$ cat src/rtl/cronometro_pkg.sv
// Shared definitions for the stopwatch stages (seconds, minutes, hours).
// Holds the control FSM state type, the BCD digit width and the default
// digit terminal values reused by every counting stage.
package cronometro_pkg;

  // Width of one BCD digit.
  localparam int unsigned BcdWidth = 4;

  // Default terminal values: units digit 0-9, tens digit 0-5.
  localparam int unsigned UniMaxDefault = 9;
  localparam int unsigned DezMaxDefault = 5;

  // Start/stop/lap/clear control FSM.
  typedef enum logic [1:0] {
    StIdle    = 2'd0,
    StRunning = 2'd1,
    StPaused  = 2'd2,
    StLap     = 2'd3
  } state_e;

endpackage

$ cat src/rtl/bcd_digit_counter.sv
// Single BCD digit counter with synchronous clear and count enable.
// Ports:
//   CLK  - clock, rising edge
//   RST  - asynchronous active-high reset (Q -> 0)
//   CLR  - synchronous clear, wins over EN
//   EN   - advance by one on this edge
//   Q    - current digit value
//   TC   - terminal count, combinational (Q == MAX) & EN; chains to next digit
module bcd_digit_counter
  import cronometro_pkg::*;
#(
  parameter int unsigned MAX = UniMaxDefault
) (
  input  logic                CLK,
  input  logic                RST,
  input  logic                CLR,
  input  logic                EN,
  output logic [BcdWidth-1:0] Q,
  output logic                TC
);

  localparam logic [BcdWidth-1:0] MaxQ = BcdWidth'(MAX);

  logic [BcdWidth-1:0] q_q;

  always_ff @(posedge CLK or posedge RST) begin
    if (RST) begin
      q_q <= '0;
    end else if (CLR) begin
      q_q <= '0;
    end else if (EN) begin
      // >= also folds any out-of-range value back to zero.
      q_q <= (q_q >= MaxQ) ? '0 : q_q + BcdWidth'(1);
    end
  end

  assign Q  = q_q;
  assign TC = (q_q == MaxQ) & EN;

endmodule

$ cat src/rtl/cronometro_min_counter.sv
// Minutes stage of the stopwatch.
// Counts minutes 00-59 in two BCD digits on each SEC_CARRY pulse while the
// control FSM is RUNNING or LAP, and emits HOUR_CARRY on the 59->00 rollover.
// Also owns the start/stop/lap/clear FSM and the lap-freeze display latch.
// Ports:
//   CLK, RST    - clock and asynchronous active-high reset
//   SEC_CARRY   - one-cycle pulse from seconds stage on 59->00
//   START_STOP  - toggle run/pause pulse
//   LAP         - freeze/unfreeze display pulse
//   CLEAR       - zero everything and return to idle
//   RUN         - count enable for the seconds stage (RUNNING or LAP)
//   MIN_UNI     - displayed units-of-minutes digit
//   MIN_DEZ     - displayed tens-of-minutes digit
//   HOUR_CARRY  - one-cycle pulse on minute rollover
//   FROZEN      - display held (LAP state)
module cronometro_min_counter
  import cronometro_pkg::*;
#(
  parameter int unsigned UNI_MAX = UniMaxDefault,
  parameter int unsigned DEZ_MAX = DezMaxDefault
) (
  input  logic                CLK,
  input  logic                RST,
  input  logic                SEC_CARRY,
  input  logic                START_STOP,
  input  logic                LAP,
  input  logic                CLEAR,
  output logic                RUN,
  output logic [BcdWidth-1:0] MIN_UNI,
  output logic [BcdWidth-1:0] MIN_DEZ,
  output logic                HOUR_CARRY,
  output logic                FROZEN
);

  state_e              state_q, state_d;
  logic                run_q;
  logic                frozen_q;
  logic                hour_carry_q;
  logic [BcdWidth-1:0] hold_uni_q;
  logic [BcdWidth-1:0] hold_dez_q;

  logic [BcdWidth-1:0] cnt_uni;
  logic [BcdWidth-1:0] cnt_dez;
  logic                uni_tc;
  logic                dez_tc;
  logic                cnt_en;

  // run_q mirrors the pre-edge state, so a carry arriving with the pause
  // pulse is still counted; CLEAR suppresses the increment outright.
  assign cnt_en = run_q & SEC_CARRY & ~CLEAR;

  bcd_digit_counter #(
    .MAX(UNI_MAX)
  ) u_uni (
    .CLK(CLK),
    .RST(RST),
    .CLR(CLEAR),
    .EN (cnt_en),
    .Q  (cnt_uni),
    .TC (uni_tc)
  );

  bcd_digit_counter #(
    .MAX(DEZ_MAX)
  ) u_dez (
    .CLK(CLK),
    .RST(RST),
    .CLR(CLEAR),
    .EN (uni_tc),
    .Q  (cnt_dez),
    .TC (dez_tc)
  );

  // Next state; CLEAR > START_STOP > LAP, lower-priority pulses dropped.
  always_comb begin
    state_d = state_q;
    if (CLEAR) begin
      state_d = StIdle;
    end else if (START_STOP) begin
      case (state_q)
        StIdle:    state_d = StRunning;
        StRunning: state_d = StPaused;
        StPaused:  state_d = StRunning;
        StLap:     state_d = StPaused;
        default:   state_d = StIdle;
      endcase
    end else if (LAP) begin
      case (state_q)
        StRunning: state_d = StLap;
        StLap:     state_d = StRunning;
        default:   state_d = state_q;
      endcase
    end
  end

  always_ff @(posedge CLK or posedge RST) begin
    if (RST) begin
      state_q      <= StIdle;
      run_q        <= 1'b0;
      frozen_q     <= 1'b0;
      hour_carry_q <= 1'b0;
      hold_uni_q   <= '0;
      hold_dez_q   <= '0;
    end else begin
      state_q      <= state_d;
      run_q        <= (state_d == StRunning) || (state_d == StLap);
      frozen_q     <= (state_d == StLap);
      hour_carry_q <= dez_tc;
      // Track the shown value until frozen; on LAP entry this keeps the
      // value that was on the display when LAP was pressed.
      if (!frozen_q) begin
        hold_uni_q <= cnt_uni;
        hold_dez_q <= cnt_dez;
      end
    end
  end

  // Register-to-output select only; leaving LAP resyncs to the live count.
  assign MIN_UNI    = frozen_q ? hold_uni_q : cnt_uni;
  assign MIN_DEZ    = frozen_q ? hold_dez_q : cnt_dez;
  assign RUN        = run_q;
  assign FROZEN     = frozen_q;
  assign HOUR_CARRY = hour_carry_q;

endmodule
$ cat config.mk
export PLATFORM = asap7
export DESIGN_NAME = cronometro_min_counter
export DESIGN_NICKNAME = d
export VERILOG_FILES = /design/src/rtl/cronometro_pkg.sv /design/src/rtl/bcd_digit_counter.sv /design/src/rtl/cronometro_min_counter.sv
export SDC_FILE = /design/constraint.sdc
export NUM_CORES = 1
export LEC_CHECK = 0
export ABC_AREA = 0
export BUFFER_PORTS_ARGS = -buffer_cell BUFx2_ASAP7_75t_R
export CORE_MARGIN = 1.5
export CORE_UTILIZATION = 30
export CORNER = TC
export CTS_CLUSTER_DIAMETER = 40
export DETAILED_ROUTE_END_ITERATION = 10
export GPL_TIMING_DRIVEN = 0
export SLEW_MARGIN = 20
export SYNTH_ARGS = -nofsm -noshare
export SYNTH_HDL_FRONTEND = slang
export SYNTH_HIERARCHICAL = 1
export SYNTH_MINIMUM_KEEP_SIZE = 0
export SYNTH_SLANG_ARGS = --single-unit
$ cat constraint.sdc
# times in ps, capacitances in fF
create_clock -name CLK -period 470 [get_ports CLK]
set_clock_uncertainty 15 [all_clocks]
set_input_delay 23.5 -clock CLK [delete_from_list [all_inputs] [get_ports CLK]]
set_output_delay 23.5 -clock CLK [all_outputs]
set_load 1 [all_outputs]
$ cat asap7_excerpts/config.mk
# Excerpt of asap7/config.mk
# The design's config.mk overrides what is set with ?=.
export DONT_USE_CELLS          = *x1p*_ASAP7* *xp*_ASAP7*
export DONT_USE_CELLS          += SDF* ICG*
export IO_PLACER_H             ?= M4
export IO_PLACER_V             ?= M5
export MIN_ROUTING_LAYER       ?= M2
export MIN_CLK_ROUTING_LAYER   ?= M4
export MAX_ROUTING_LAYER       ?= M7
$ cat asap7_excerpts/tech.lef
# Excerpt of asap7/lef/asap7_tech_1x_201209.lef
LAYER M2
  TYPE ROUTING ;
  DIRECTION HORIZONTAL ;
  WIDTH 0.018 ;
  PITCH 0.045 0.036 ;
END M2
LAYER M3
  TYPE ROUTING ;
  DIRECTION VERTICAL ;
  PITCH 0.036 ;
  WIDTH 0.018 ;
END M3
LAYER M4
  TYPE ROUTING ;
  DIRECTION HORIZONTAL ;
  PITCH 0.048 ;
  WIDTH 0.024 ;
END M4
LAYER M5
  TYPE ROUTING ;
  DIRECTION VERTICAL ;
  PITCH 0.048 ;
  WIDTH 0.024 ;
END M5
LAYER M6
  TYPE ROUTING ;
  DIRECTION HORIZONTAL ;
  PITCH 0.064 ;
  WIDTH 0.032 ;
END M6
LAYER M7
  TYPE ROUTING ;
  DIRECTION VERTICAL ;
  PITCH 0.064 ;
  WIDTH 0.032 ;
  TYPE ROUTING ;
  DIRECTION VERTICAL ;
END M7
# Excerpt of asap7/lef/asap7sc7p5t_28_R_1x_220121a.lef
SITE asap7sc7p5t
  CLASS CORE ;
  SIZE 0.054 BY 0.270 ;
END asap7sc7p5t
$ cat asap7_excerpts/setRC.tcl
# Excerpt of asap7/setRC.tcl
# Resistance in kohm and capacitance in fF, per um of wire. Final timing uses extracted values instead.
set_layer_rc -layer M2 -resistance 4.62311E-02 -capacitance 1.84542E-01
set_layer_rc -layer M3 -resistance 3.63251E-02 -capacitance 1.53955E-01
set_layer_rc -layer M4 -resistance 2.03083E-02 -capacitance 1.89434E-01
set_layer_rc -layer M5 -resistance 1.93005E-02 -capacitance 1.71593E-01
set_layer_rc -layer M6 -resistance 1.18619E-02 -capacitance 1.76146E-01
set_layer_rc -layer M7 -resistance 1.25311E-02 -capacitance 1.47030E-01
set_wire_rc -signal -resistance 3.23151E-02 -capacitance 1.73323E-01
set_wire_rc -clock -resistance 5.13971E-02 -capacitance 1.44549E-01
$ cat asap7_excerpts/cells.lib
/* Excerpt of the cell library that the flow read, with its values unchanged. Cells: for some kinds
   of gate, the type with the most total area after synthesis of run 1. It also covers part of the
   worst setup path after synthesis of run 1. Some of that path's arcs have their delay table, in
   full. Of an arc's conditions, only those that set its delay on the path are kept. Further tables
   are examples, with their first few index points only. Units and nominal conditions, the same in
   each file, are given once. Everything else is left out. */
/* asap7/lib/NLDM/asap7sc7p5t_AO_RVT_TT_nldm_211120.lib.gz */
library (asap7sc7p5t_AO_RVT_TT_nldm_211120) {
  delay_model : table_lookup;
  capacitive_load_unit (1,ff);
  leakage_power_unit : "1pW";
  time_unit : "1ps";
  voltage_unit : "1V";
  input_threshold_pct_fall : 50;
  input_threshold_pct_rise : 50;
  nom_temperature : 25;
  nom_voltage : 0.7;
  output_threshold_pct_fall : 50;
  output_threshold_pct_rise : 50;
  slew_lower_threshold_pct_fall : 10;
  slew_lower_threshold_pct_rise : 10;
  slew_upper_threshold_pct_fall : 90;
  slew_upper_threshold_pct_rise : 90;
  operating_conditions (PVT_0P7V_25C) {
    process : 1;
    temperature : 25;
    voltage : 0.7;
  }
  lu_table_template (delay_template_7x7_x1) {
    variable_1 : input_net_transition;
    variable_2 : total_output_net_capacitance;
  }
  cell (AO21x1_ASAP7_75t_R) {
    area : 0.08748;
    leakage_power () {
      value : 121.333;
    }
    pin (Y) {
      direction : output;
      function : "(A1 * A2) + (B)";
    }
    pin (A1) {
      direction : input;
      capacitance : 0.556025;
      rise_capacitance : 0.556025;
      fall_capacitance : 0.547479;
    }
    pin (A2) {
      direction : input;
      capacitance : 0.57002;
      rise_capacitance : 0.57002;
      fall_capacitance : 0.56961;
    }
    pin (B) {
      direction : input;
      capacitance : 0.570737;
      rise_capacitance : 0.56451;
      fall_capacitance : 0.570737;
    }
  }
  cell (AO32x2_ASAP7_75t_R) {
    area : 0.13122;
    pin (Y) {
      direction : output;
      function : "(A1 * A2 * A3) + (B1 * B2)";
      timing () {
        related_pin : "A3";
        timing_sense : positive_unate;
        timing_type : combinational;
        when : "(A1 * A2 * B1 * !B2)";
        cell_fall (delay_template_7x7_x1) {
          index_1 ("5, 10, 20, 40, 80, 160, 320");
          index_2 ("1.44, 2.88, 5.76, 11.52, 23.04, 46.08, 92.16");
          values ( \
            "37.0241, 41.0863, 47.573, 58.4266, 78.0371, 115.857, 190.887", \
            "38.4512, 42.5124, 48.9988, 59.8083, 79.4758, 117.297, 192.314", \
            "41.1204, 45.1807, 51.6624, 62.5215, 82.1607, 119.975, 195.013", \
            "46.4109, 50.4339, 56.9053, 67.7799, 87.3891, 125.199, 200.222", \
            "55.7071, 59.8804, 66.4023, 77.3565, 97.0285, 134.819, 209.848", \
            "70.0571, 74.485, 81.4289, 92.686, 112.481, 150.332, 225.411", \
            "90.8405, 95.7712, 103.26, 115.138, 135.296, 173.309, 248.477" \
          );
        }
      }
    }
    pin (A1) {
      direction : input;
      capacitance : 0.508399;
      rise_capacitance : 0.503929;
      fall_capacitance : 0.508399;
    }
    pin (A2) {
      direction : input;
      capacitance : 0.416656;
      rise_capacitance : 0.416656;
      fall_capacitance : 0.413414;
    }
    pin (A3) {
      direction : input;
      capacitance : 0.463995;
      rise_capacitance : 0.463995;
      fall_capacitance : 0.460589;
    }
    pin (B1) {
      direction : input;
      capacitance : 0.444464;
      rise_capacitance : 0.444464;
      fall_capacitance : 0.444424;
    }
    pin (B2) {
      direction : input;
      capacitance : 0.401344;
      rise_capacitance : 0.401344;
      fall_capacitance : 0.396223;
    }
  }
}
/* asap7/lib/NLDM/asap7sc7p5t_INVBUF_RVT_TT_nldm_220122.lib.gz */
library (asap7sc7p5t_INVBUF_RVT_TT_nldm_211120) {
  cell (BUFx6f_ASAP7_75t_R) {
    area : 0.1458;
    leakage_power () {
      value : 409.272;
    }
    pin (Y) {
      direction : output;
      function : "A";
    }
    pin (A) {
      direction : input;
      capacitance : 1.20287;
      rise_capacitance : 1.20169;
      fall_capacitance : 1.20287;
    }
  }
  cell (INVx1_ASAP7_75t_R) {
    area : 0.04374;
    leakage_power () {
      value : 51.1588;
    }
    pin (Y) {
      direction : output;
      function : "!A";
    }
    pin (A) {
      direction : input;
      capacitance : 0.619928;
      rise_capacitance : 0.619928;
      fall_capacitance : 0.619647;
    }
  }
}
/* asap7/lib/NLDM/asap7sc7p5t_SEQ_RVT_TT_nldm_220123.lib */
library (asap7sc7p5t_SEQ_RVT_TT_nldm_220123) {
  lu_table_template (delay_template_7x7) {
    variable_1 : input_net_transition;
    variable_2 : total_output_net_capacitance;
  }
  power_lut_template (passive_power_template_7x1) {
    variable_1 : input_transition_time;
  }
  cell (DFFASRHQNx1_ASAP7_75t_R) {
    area : 0.37908;
    leakage_power () {
      value : 288.555;
    }
    pin (QN) {
      direction : output;
      function : "IQN";
      timing () {
        related_pin : "CLK";
        timing_sense : non_unate;
        timing_type : rising_edge;
        cell_fall (delay_template_7x7) {
          index_1 ("5, 10, 20, 40, 80, 160, 320");
          index_2 ("0.72, 1.44, 2.88, 5.76, 11.52, 23.04, 46.08");
          values ( \
            "52.3163, 58.133, 67.2161, 80.6453, 102.26, 141.037, 216.121", \
            "54.0278, 59.8579, 68.9454, 82.3745, 103.994, 142.767, 217.848", \
            "57.3852, 63.2169, 72.3062, 85.7377, 107.359, 146.133, 221.215", \
            "63.0432, 68.8819, 77.9739, 91.4094, 113.046, 151.79, 226.828", \
            "71.2421, 77.1001, 86.1947, 99.6339, 121.274, 160.028, 235.072", \
            "82.509, 88.3227, 97.4044, 110.844, 132.466, 171.227, 246.26", \
            "97.6352, 103.419, 112.47, 125.896, 147.549, 186.348, 261.403" \
          );
        }
      }
    }
    pin (CLK) {
      direction : input;
      capacitance : 0.462899;
      rise_capacitance : 0.462899;
      fall_capacitance : 0.461096;
      internal_power () {
        when : "(!D * !RESETN * !SETN * !QN)";
        rise_power (passive_power_template_7x1) {
          index_1 ("5, 10");
          values ( \
            "0.267014, 0.264108" \
          );
        }
      }
    }
    pin (D) {
      direction : input;
      capacitance : 0.561679;
      rise_capacitance : 0.561679;
      fall_capacitance : 0.558755;
    }
    pin (RESETN) {
      direction : input;
      capacitance : 0.73979;
      rise_capacitance : 0.73979;
      fall_capacitance : 0.737324;
    }
    pin (SETN) {
      direction : input;
      capacitance : 1.07945;
      rise_capacitance : 1.07724;
      fall_capacitance : 1.07945;
    }
    ff (IQN,IQNN) {
      clear : "!SETN";
      clocked_on : "CLK";
      next_state : "!D";
      preset : "!RESETN";
    }
  }
}
/* asap7/lib/NLDM/asap7sc7p5t_SIMPLE_RVT_TT_nldm_211120.lib.gz */
library (asap7sc7p5t_SIMPLE_RVT_TT_nldm_211120) {
  cell (NOR2x1_ASAP7_75t_R) {
    area : 0.08748;
    leakage_power () {
      value : 82.0628;
    }
    pin (Y) {
      direction : output;
      function : "(!A * !B)";
    }
    pin (A) {
      direction : input;
      capacitance : 1.00136;
      rise_capacitance : 0.963743;
      fall_capacitance : 1.00136;
    }
    pin (B) {
      direction : input;
      capacitance : 1.01718;
      rise_capacitance : 1.01718;
      fall_capacitance : 1.01471;
    }
  }
}
# --- Word-level counts from Yosys, hierarchy flattened ---
# Cells that the tools add are included.
op_classes:
  n_addsub: 2
  order_cmp: 2
  eq_ne: 7
  n_mux: 13
  n_bitwise: 5
  n_reduce_logical: 6
ops:
  columns: ["operator", "n"]
  rows:
  - ["$mux W4", 8]
  - ["$add A4 B1 Y4 const B", 2]
  - ["$pmux W2 S2", 2]
  - ["$eq A2 B2 Y1 const B", 3]
  - ["$mux W2", 3]
  - ["$and A1 B1 Y1", 4]
  - ["$eq A2 B1 Y1 const B", 2]
  - ["$eq A4 B3 Y1 const B", 1]
  - ["$eq A4 B4 Y1 const B", 1]
  - ["$ge A4 B3 Y1 const B", 1]
  - ["$ge A4 B4 Y1 const B", 1]
  - ["$reduce_bool A2 Y1", 2]
  - ["$reduce_or A2 Y1", 2]
  - ["$logic_not A2 Y1", 1]
  - ["$logic_or A1 B1 Y1", 1]
  - ["$not A1 Y1", 1]
totals:
  reg_bits: 21
  in_bits: 6

# --- Longest topological paths before layout ---
# Gate-level depths: netlist of run 1.
depth:
  depth_word: 7
  mapped_depth: 6
  depth_no_buf: 6

# --- Modules after synthesis ---
# Netlist of run 1, hierarchy kept.
modules_own_cells:
  columns: ["module", "instances", "cells_per_inst", "area_each_um2"]
  rows:
  - ["cronometro_min_counter", 1, 48, 7.698]
  - ["bcd_digit_counter at u_uni", 1, 32, 4.359]
  - ["bcd_digit_counter at u_dez", 1, 23, 2.770]

# --- Worst setup path after synthesis of run 1 ---
# Ideal clock, no wire load.
synth_timing:
  path_kind: "register to register"
  from: "register run_q (netlist: RUN)"
  to: "register u_dez.q_q[2] (netlist: u_dez/Q[2])"
  t_arrival_ps: 246.4
  required_ps: 446.4
  setup_slack_ps: 200.0
  path_stages_with_launch: 7
  cell_sequence: "DFFASRHQNx1 -> NOR2x1 -> AND2x2 -> AND5x2 -> INVx1 -> AO21x1 -> AO32x2"
synth_between:
  elab_chain_len: 4
synth_rtl:
  columns: ["item", "line_no", "source"]
  rows:
  - ["from (decl)", "cronometro_min_counter.sv:36", "logic run_q;"]
  - ["from (signal assigned)", "cronometro_min_counter.sv:106", "run_q <= (state_d == StRunning) || (state_d == StLap);"]
  - ["$and A1 B1 Y1 (2 in a row)", "cronometro_min_counter.sv:50", "assign cnt_en = run_q & SEC_CARRY & ~CLEAR;"]
  - ["via cnt_en", "cronometro_min_counter.sv:46", "logic cnt_en;"]
  - ["$and A1 B1 Y1", "bcd_digit_counter.sv:38", "assign TC = (q_q == MaxQ) & EN;"]
  - ["via uni_tc", "cronometro_min_counter.sv:44", "logic uni_tc;"]
  - ["$reduce_bool A2 Y1 (no line)", null, null]
  - ["to (signal assigned)", "bcd_digit_counter.sv:33", "q_q <= (q_q >= MaxQ) ? '0 : q_q + BcdWidth'(1);"]
  - ["to (decl)", "bcd_digit_counter.sv:24", "logic [BcdWidth-1:0] q_q;"]
# The timed path passes the listed nets, and every way through them passes these cells.
# A chain may end at the register's enable or synchronous reset.

# --- Worst setup path in the final report of run 1 ---
# Same ends and word-level chain as after synthesis.

# --- The excerpt's cells in the synthesized netlist of run 1 ---
synth_cells_by_type:
  columns: ["lib_cell", "n", "total_area_um2"]
  rows:
  - ["DFFASRHQNx1", 19, 7.203]
  - ["AO21x1", 15, 1.312]
  - ["NOR2x1", 11, 0.962]
  - ["INVx1", 12, 0.525]
  - ["BUFx6f", 3, 0.437]
  - ["AO32x2", 1, 0.131]
  - ["other types (24)", 42, 4.257]
  - ["all cells", 103, 14.828]

# --- Slew, load and delay along the worst setup path after synthesis of run 1 ---
# Ideal clock, no wire load.
synth_path_start:
  path_kind: "register to register"
  launch_clock_arrival_ps: 0.0
synth_path_arcs:
  columns: ["lib_cell", "arc", "edges", "input_slew_ps", "output_load_fF", "cell_delay_ps", "out_arrival_ps"]
  rows:
  - ["DFFASRHQNx1", "CLK->QN", "rise->fall", 0.0, 3.69, 69.3, 69.3]
  - ["NOR2x1", "A->Y", "fall->rise", 43.3, 0.93, 18.2, 87.5]
  - ["AND2x2", "B->Y", "rise->rise", 17.8, 6.11, 34.0, 121.5]
  - ["AND5x2", "D->Y", "rise->rise", 31.6, 3.70, 50.2, 171.7]
  - ["INVx1", "A->Y", "rise->fall", 27.0, 1.70, 15.9, 187.6]
  - ["AO21x1", "B->Y", "fall->fall", 17.7, 0.46, 22.9, 210.6]
  - ["AO32x2", "A3->Y", "fall->fall", 9.4, 0.56, 35.8, 246.4]
synth_capture:
  t_arrival_ps: 246.4
  required_ps: 446.4
  setup_slack_ps: 200.0

==> results of run 1 <==
[per-stage QoR]
stage                     area [sq um]  hold WS, ps  power, mW
final                            19.03        3.095    0.06372
after global placement           18.15        16.85    0.04056
after detailed placement         18.15        16.98    0.04078
after global routing             19.03        1.917    0.06668
after CTS                        19.03        1.497    0.06489
after floorplan                  15.53       -5.964    0.03786
[flip-flops by register name (all words and copies together), names as in the netlist]
| name | count |
|---|---|
| hold_uni_q | 4 |
| HOUR_CARRY | 1 |
| RUN | 1 |
| hold_dez_q | 4 |
| u_dez/Q | 3 |
| state_q | 1 |
| FROZEN | 1 |
| u_uni/Q | 4 |
[per-layer routing]
metal / part of all wire [%] / vias to the layer above / wire (microns) / GRT usage, %
M7: 0 / - / 0 / 0
M5: 2.3 / 0 / 6 / 0.9656
M1: - / 397 / - / -
M4: 9.5 / 7 / 25 / 1.825
M6: 0 / 0 / 0 / 0
M2: 39 / 528 / 103 / 6.941
M3: 48 / 54 / 128 / 6.814
[Yosys cell counts, drive strengths merged (2+ instances only)]
master	instances	area, sq um
DFFASRHQN	19	7.203
INV	19	0.9769
AO21	15	1.312
NOR2	11	0.9623
BUF	6	0.7436
AOI21	3	0.3499
OA21	3	0.3062
OR4	3	0.3062
TIEHI	3	0.1312
AND2	2	0.1750
AND3	2	0.1750
AND4	2	0.2187
AO32	2	0.2479
NAND2	2	0.2333
OA211	2	0.2333
OAI21	2	0.2333
[final cells by class]
class                      instances  area (sq um)
buffer                             6        0.7436
clock buffer                       4        0.2916
fill                             255         27.99
inverter                          19        0.9769
multi-input combinational         55         5.730
sequential                        19         7.203
tap                               50         1.458
tie                               20        0.8748
timing repair buffer              24         1.750
[repair_timing]
item | CTS | global route
hold endpoints to repair | 26 | 0
setup buffers | 0 | 0
hold buffers | 8 | 0
[report_power, final]
group	internal [mW]	leakage, nW	switching, mW
Combinational	0.00523	11.1	0.00632
Sequential	0.0284	2.74	0.000872
Clock	0.00870	0.273	0.0142
[worst max-delay path: stages, from the launching register on]
cell	delay (ps)
DFFASRHQNx1	82
NOR2x1	20
AND2x2	36
AND5x2	53
INVx1	18
AO21x1	24
AO32x2	37
[how the worst min path moves through the flow]
stage	from	slack, ps	endpoint	cells past startpoint
6_report	START_STOP	3	FROZEN	4
5_1_grt	START_STOP	2	FROZEN	4
4_1_cts	CLEAR	1	u_uni/Q[0]	4
3_5_place_dp	RST	17	u_dez/Q[2]	2
3_3_place_gp	RST	17	u_dez/Q[0]	2
2_1_floorplan	RST	-6	u_dez/Q[0]	1
[kinds of logic (layout without fill, tap and decap cells)]
group,after synthesis,after routing,share of synthesized area [%]
xor gates and xnor gates,2,2,2.163
other,4,20,1.180
AOI/OAI and AO/OA,27,27,18.09
DFF,19,19,48.57
buffers and inverters,25,53,11.60
and+or+nand+nor,26,26,18.39
==> results.py, run 1 <==
metrics = {
    "timing": {
        "tightest_slew_ps": 106.3,
        "setup_ws_ps": 179.2,
        "timing.fmax_ghz": 3.439,
        "hold_viol_final": 0,
        "setup_viol": 0,
        "rsz0062_at_grt": "no",
        "final.min_clock_period_ps": 290.8,
        "drv_slew": 0,
        "slew_headroom_pct": 66.77,
        "min_period_over_period_pct": 61.87,
        "setup-tns-final_ps": 0,
    },
    "synth": {
        "ys_seq_area_share_pct": 48.57,
        "synth-seq-cells": 19,
        "synth_area_sq_um": 14.83,
        "synth_cell_types": 30,
        "ys.flop_type": "DFFASRHQNx1",
        "ys_warn_count": 34,
        "ys_async_sr_fraction_pct": 100.0,
        "postSynthAreaPerCell_sq_um": 0.1440,
        "synth_cells": 103,
    },
    "floorplan": {
        "ios": 17,
        "start_util_pct": 31.54,
        "die_area_sq_um": 100.6,
        "num_rows": 25,
        "fp.dieW_microns": 10.03,
        "dieHeight_microns": 10.03,
        "core_sq_um": 47.02,
    },
    "layout": {
        "utilization_pct": 40.47,
        "final_common_cell": "BUFx2",
        "drive_gt1_share_pct": 37.41,
        "syn_to_final_growth_pct": 28.32,
        "fin_cells": 197,
        "nNetsFinal": 154,
        "layout_common_cells": "29 x BUFx2, 19 x DFFASRHQNx1, 19 x TIEHIx1",
        "antenna_cells": 0,
    },
    "grt": {
        "grt_usage_pct": 3.403,
        "grt_pass1_wl_microns": 447,
        "grt_pass1_vias": 972,
        "overflow": 0,
        "grt_max_degree": 13,
    },
    "cts": {
        "cts-resized-gates": 0,
        "root_buffer": "BUFx2",
        "insertion_delay_ps": 45,
        "cts_buffers": 3,
        "cts_tree": "built",
        "cts.htree.levels": 1,
        "path_clk_slew_ps": 31,
        "clock_sinks": 19,
        "clk_path_buf_depth": 2,
    },
    "routing": {
        "firstDrtPassIters": 2,
        "routedWlPerCell_microns": 1.340,
        "final_antenna_net_count": 0,
        "wl_microns": 264,
        "drc": 0,
        "vias": 986,
        "vias_per_cell": 5.005,
        "drt_iter0_drc": 35,
    },
    "setup_path": {
        "crit_path_start": "RUN",
        "crit_arrival_ps": 318,
        "cp-end-kind": "flop",
        "r2r_cells": 6,
        "reg2reg_from": "RUN",
        "critPathLaunchType": "flop",
        "worstPathMaxFanout": 7,
        "critPathRequiredTime_ps": 497,
        "r2r_setup_slack_ps": 179,
        "worstReg2RegEnd": "u_dez/Q[2]",
        "crit_path_end": "u_dez/Q[2]",
        "path_class": "flop to flop",
    },
    "placed_design": {
        "gp_congestion": 0.5026,
        "hpwl_microns": 209.8,
        "port_buffers": 16,
        "post-place-ws_ps": 184.2,
        "dpl.cell_count": 185,
    },
    "power": {
        "ir_worst_vdd_mv": 0.8264,
        "power.leakage_nw": 14.12,
        "powerDensity_nw_per_um2": 3349,
    },
    "min_path": {
        "hold_path.class": "input port to flop",
    },
    "run": {
        "cap_violations": 0,
    },
    "status": {
        "status": "finished clean",
    },
}
No activity file was read; power rests on OpenSTA's default activity.
==> inputs of run 2 (changes only) <==
==> constraint.sdc (replaced) <==
# times in ps, capacitances in fF
create_clock -name CLK -period 280 [get_ports CLK]
set_clock_uncertainty 15 [all_clocks]
set_input_delay 14 -clock CLK [delete_from_list [all_inputs] [get_ports CLK]]
set_output_delay 14 -clock CLK [all_outputs]
set_load 1 [all_outputs]
==> run 2 against run 1 <==
Net effect: clock-buffer cell count unchanged; die area unchanged; non-clock buffer count increased by 5; first-iteration DRC count unchanged; highest routed layer unchanged.
==> results.py, run 2 (synthesized netlist as in run 1, its figures left out) <==
metrics = {
    "power": {
        "power_frac_clock_pct": 35.4,
        "p_seq_share_pct": 44.8,
        "power_switching_mw": 0.03642,
        "pwr-share-comb_pct": 19.8,
        "power.leakage_nw": 14.71,
        "power_mw": 0.1087,
        "powerDensity_nw_per_um2": 5585,
        "p_sw_share_pct": 33.50,
        "cell_internal_pwr_mw": 0.07227,
        "ir_worst_vdd_mv": 1.389,
    },
    "setup_path": {
        "cp-end-kind": "flop",
        "crit_path_start": "RUN",
        "reg2reg_from": "RUN",
        "crit_path_end": "u_dez/Q[2]",
        "r2r_setup_slack_ps": 12,
        "r2r_cells": 6,
        "path_class": "flop to flop",
        "critPathLaunchType": "flop",
        "critPathRequiredTime_ps": 307,
        "worstReg2RegEnd": "u_dez/Q[2]",
        "worstPathMaxFanout": 7,
        "crit_arrival_ps": 295,
    },
    "routing": {
        "firstDrtPassIters": 3,
        "vias_per_cell": 5.040,
        "final_antenna_net_count": 0,
        "vias": 1018,
        "routedWlPerCell_microns": 1.332,
        "drt_iter0_drc": 35,
        "wl_microns": 269,
        "drc": 0,
    },
    "placed_design": {
        "port_buffers": 16,
        "place_area_sq_um": 18.15,
        "gp_congestion": 0.5026,
        "hpwl_microns": 209.8,
        "dpl.cell_count": 185,
    },
    "layout": {
        "layout_common_cells": "33 x BUFx2, 19 x DFFASRHQNx1, 19 x TIEHIx1",
        "syn_to_final_growth_pct": 31.27,
        "drive_gt1_share_pct": 39.47,
        "final_common_cell": "BUFx2",
        "n_fill_cell": 259,
        "antenna_cells": 0,
        "stdcell_area_sq_um": 19.46,
        "nNetsFinal": 159,
        "fin_cells": 202,
        "utilization_pct": 41.40,
    },
    "timing": {
        "setup_viol": 0,
        "final.min_clock_period_ps": 267.8,
        "slew_headroom_pct": 66.94,
        "tightest_slew_ps": 105.8,
        "rsz0062_at_grt": "no",
        "timing.fmax_ghz": 3.734,
        "drv_slew": 0,
        "hold_viol_final": 0,
        "min_period_over_period_pct": 95.64,
    },
    "cts": {
        "cts.htree.levels": 1,
        "path_clk_slew_ps": 32,
        "root_buffer": "BUFx2",
        "clock_sinks": 19,
        "insertion_delay_ps": 45,
        "cts_tree": "built",
        "clk_path_buf_depth": 2,
        "cts_buffers": 3,
    },
    "grt": {
        "grt_pass1_vias": 1011,
        "grt_pass1_wl_microns": 459,
        "grt_max_degree": 13,
        "grt_usage_pct": 3.488,
        "overflow": 0,
    },
    "min_path": {
        "min_from": "START_STOP",
        "hold_path.class": "input port to flop",
        "min_path_cells": 4,
    },
    "floorplan": {
        "ios": 17,
        "die_area_sq_um": 100.6,
        "start_util_pct": 31.54,
        "core_sq_um": 47.02,
        "fp.dieW_microns": 10.03,
        "num_rows": 25,
        "dieHeight_microns": 10.03,
    },
    "status": {
        "status": "finished clean",
    },
    "run": {
        "cap_violations": 0,
    },
}
==> run 2: changes by cell type in the layout (fill, tap and decap cells not counted), sizes merged <==
| cell | delta |
|---|---|
| BUF | +5 |
==> run 2: power by group through the flow <==
stage | Clock (mW) | Combinational [mW] | Sequential (mW)
2_1_floorplan | 0 | 0.0130 | 0.0505
4_1_cts | 0.0402 | 0.0213 | 0.0487
3_3_place_gp | 0 | 0.0174 | 0.0507
3_5_place_dp | 0 | 0.0176 | 0.0508
5_1_grt | 0.0421 | 0.0229 | 0.0487
6_report | 0.0385 | 0.0216 | 0.0487
==> run 2: area by class of cell <==
type / instances / area (sq um) / area share, %
Timing Repair Buffer: 29 / 2.129 / 10.94
Tap cell: 50 / 1.458 / 7.491
Clock buffer: 4 / 0.2916 / 1.498
Multi-Input combinational cell: 55 / 5.788 / 29.74
Tie cell: 20 / 0.8748 / 4.494
Buffer: 6 / 0.7436 / 3.820
Sequential cell: 19 / 7.203 / 37.00
Inverter: 19 / 0.9769 / 5.019
==> run 2: how the worst min path moves through the flow <==
stage / endpoint / slack [ps]
after floorplan: u_dez/Q[0] / -15
after global placement: u_dez/Q[0] / 7
after detailed placement: u_dez/Q[2] / 7
after CTS: state_q[1] / 0.2
after global routing: state_q[1] / 1
final: state_q[1] / 3
==> run 2: per-layer routing <==
layer | routed length, microns | vias to the layer above | part of all wire (%) | track usage [%]
M7 | 0 | - | 0 | 0
M3 | 132 | 49 | 49 | 7.063
M4 | 25 | 7 | 9.3 | 1.825
M5 | 6 | 0 | 2.2 | 0.9656
M1 | - | 407 | - | -
M6 | 0 | 0 | 0 | 0
M2 | 105 | 555 | 39 | 7.086
==> run 2: timing repair <==
action	in CTS	in global routing
resized for setup	0	1
cloned	0	0
endpoints found under the setup margin	2	1
hold buffers	11	1
setup buffers	1	0
endpoints found under the hold margin	27	2
==> run 2: per-stage QoR <==
step	setup WS, ps	setup TNS [ps]	hold WS, ps
2_1_floorplan	9.991	0	-15.46
3_3_place_gp	-1.495	-1.495	7.349
3_5_place_dp	-5.753	-8.259	7.482
4_1_cts	7.277	0	0.1565
5_1_grt	6.698	0	1.297
6_report	12.20	0	3.050
==> run 2: worst max-delay path, cell delays in order (launching register included) <==
cell and delay [ps]:
DFFASRHQNx1 70, NOR2x1 20, AND2x4 28, AND5x2 50, INVx1 18, AO21x1 24
AO32x2 36
==> inputs of run 3 (changes only) <==
--- a/config.mk
+++ b/config.mk
@@ -7,12 +7,14 @@
 export LEC_CHECK = 0
 export ABC_AREA = 0
 export BUFFER_PORTS_ARGS = -buffer_cell BUFx2_ASAP7_75t_R
+export CAP_MARGIN = 20
 export CORE_MARGIN = 1.5
 export CORE_UTILIZATION = 30
 export CORNER = TC
 export CTS_CLUSTER_DIAMETER = 40
 export DETAILED_ROUTE_END_ITERATION = 10
 export GPL_TIMING_DRIVEN = 0
+export HOLD_SLACK_MARGIN = 6.0
 export SLEW_MARGIN = 20
 export SYNTH_ARGS = -nofsm -noshare
 export SYNTH_HDL_FRONTEND = slang
==> run 3 against run 2 <==
Net effect: first-iteration DRC count decreased by 11%; sequential power about the same; register-to-register slack about the same; die area unchanged; wire length increased by 0.74%; via count increased by 0.88%; fmax about the same; power increased by 0.59%; largest power group unchanged; combinational power increased by 2%; utilization increased by 0.47 points; clock-buffer cell count unchanged; critical path depth unchanged.
==> results.py, run 3 (synthesized netlist as in run 1, its figures left out) <==
metrics = {
    "status": {
        "status": "finished clean",
    },
    "placed_design": {
        "dpl.cell_count": 185,
        "post-place-ws_ps": -5.753,
        "hpwl_microns": 209.8,
        "port_buffers": 16,
        "gp_congestion": 0.5026,
        "place_area_sq_um": 18.15,
    },
    "floorplan": {
        "core_sq_um": 47.02,
        "ios": 17,
        "num_rows": 25,
        "dieHeight_microns": 10.03,
        "fp.dieW_microns": 10.03,
        "start_util_pct": 31.54,
        "die_area_sq_um": 100.6,
    },
    "cts": {
        "insertion_delay_ps": 46,
        "clk_path_buf_depth": 2,
        "cts_buffers": 3,
        "cts.htree.levels": 1,
        "cts_tree": "built",
        "clock_sinks": 19,
        "root_buffer": "BUFx2",
        "path_clk_slew_ps": 31,
    },
    "timing": {
        "timing.fmax_ghz": 3.737,
        "min_period_over_period_pct": 95.58,
        "setup_viol": 0,
        "rsz0062_at_grt": "no",
        "slew_headroom_pct": 66.81,
        "tightest_slew_ps": 106.2,
        "drv_slew": 0,
        "setup-tns-final_ps": 0,
        "final.min_clock_period_ps": 267.6,
        "setup_ws_ps": 12.37,
        "hold_viol_final": 0,
        "holdWs_ps": 9.858,
    },
    "layout": {
        "layout_common_cells": "36 x BUFx2, 19 x DFFASRHQNx1, 19 x TIEHIx1",
        "stdcell_area_sq_um": 19.68,
        "fin_cells": 205,
        "syn_to_final_growth_pct": 32.74,
        "final_common_cell": "BUFx2",
        "antenna_cells": 0,
        "nNetsFinal": 162,
        "drive_gt1_share_pct": 40.65,
        "n_fill_cell": 257,
        "utilization_pct": 41.86,
    },
    "grt": {
        "grt_pass1_wl_microns": 458,
        "grt_max_degree": 13,
        "grt_pass1_vias": 1016,
        "overflow": 0,
        "grt_usage_pct": 3.488,
    },
    "power": {
        "power_mw": 0.1093,
        "powerDensity_nw_per_um2": 5556,
        "cell_internal_pwr_mw": 0.07263,
        "p_sw_share_pct": 33.57,
        "power_switching_mw": 0.03670,
        "p_seq_share_pct": 44.5,
        "power.leakage_nw": 14.98,
        "power_frac_clock_pct": 35.4,
        "pwr-share-comb_pct": 20.1,
        "ir_worst_vdd_mv": 1.222,
    },
    "routing": {
        "dr_wl_m3_microns": 132,
        "firstDrtPassIters": 2,
        "wl_microns": 271,
        "vias": 1027,
        "drt_iter0_drc": 31,
        "final_antenna_net_count": 0,
        "m4_length_microns": 24,
        "routedWlPerCell_microns": 1.322,
        "m2_length_microns": 108,
        "vias_per_cell": 5.010,
        "drc": 0,
    },
    "setup_path": {
        "reg2reg_from": "RUN",
        "r2r_setup_slack_ps": 12,
        "r2r_cells": 6,
        "critPathRequiredTime_ps": 307,
        "crit_arrival_ps": 295,
        "crit_path_end": "u_dez/Q[2]",
        "path_class": "flop to flop",
        "worstPathMaxFanout": 7,
        "worstReg2RegEnd": "u_dez/Q[2]",
        "crit_path_start": "RUN",
        "cp-end-kind": "flop",
        "critPathLaunchType": "flop",
    },
    "min_path": {
        "hold_path.class": "input port to flop",
    },
    "run": {
        "cap_violations": 0,
    },
}
run 3: cell count changes in the layout (fill, tap and decap cells not counted):
cell,previous run,this run
BUFx2,33,36
run 3: how the worst min path moves through the flow:
stage | startpoint | depth (start not counted) | slack, ps | endpoint
floorplan | RST | 1 | -15 | u_dez/Q[0]
global placement | RST | 2 | 7 | u_dez/Q[0]
detailed placement | RST | 2 | 7 | u_dez/Q[2]
CTS | SEC_CARRY | 4 | 7 | u_uni/Q[3]
global route | START_STOP | 4 | 7 | RUN
finish | START_STOP | 4 | 10 | RUN
run 3: repair_timing:
action / CTS / global route
endpoints found under the setup margin: 2 / 1
hold buffers: 14 / 1
resized for setup: 0 / 1
endpoints found under the hold margin: 27 / 3
setup buffers: 1 / 0
run 3: layer usage:
metal	share of wire (%)	vias up	track usage, %
M1	-	413	-
M3	49	48	7.063
M5	2.2	0	0.9656
M6	0	0	0
M2	40	559	7.086
M7	0	-	0
M4	8.9	7	1.825
run 3: power groups by stage:
stage	Clock, mW	Sequential (mW)	Combinational (mW)
2_1_floorplan	0	0.0505	0.0130
3_3_place_gp	0	0.0507	0.0174
3_5_place_dp	0	0.0508	0.0176
4_1_cts	0.0402	0.0487	0.0217
5_1_grt	0.0423	0.0487	0.0234
6_report	0.0387	0.0487	0.0220
run 3: final cells by class:
| type | count | area (sq um) | share of cell area [%] |
|---|---|---|---|
| sequential | 19 | 7.203 | 36.59 |
| multi-input combinational | 55 | 5.788 | 29.41 |
| timing repair buffer | 32 | 2.347 | 11.93 |
| tap | 50 | 1.458 | 7.407 |
| inverter | 19 | 0.9769 | 4.963 |
| tie | 20 | 0.8748 | 4.444 |
| buffer | 6 | 0.7436 | 3.778 |
| clock buffer | 4 | 0.2916 | 1.481 |
run 3: worst max-delay path: stages (launching register included):
cell and delay, ps:
DFFASRHQNx1 70, NOR2x1 20, AND2x4 29, AND5x2 50, INVx1 18, AO21x1 24
AO32x2 37
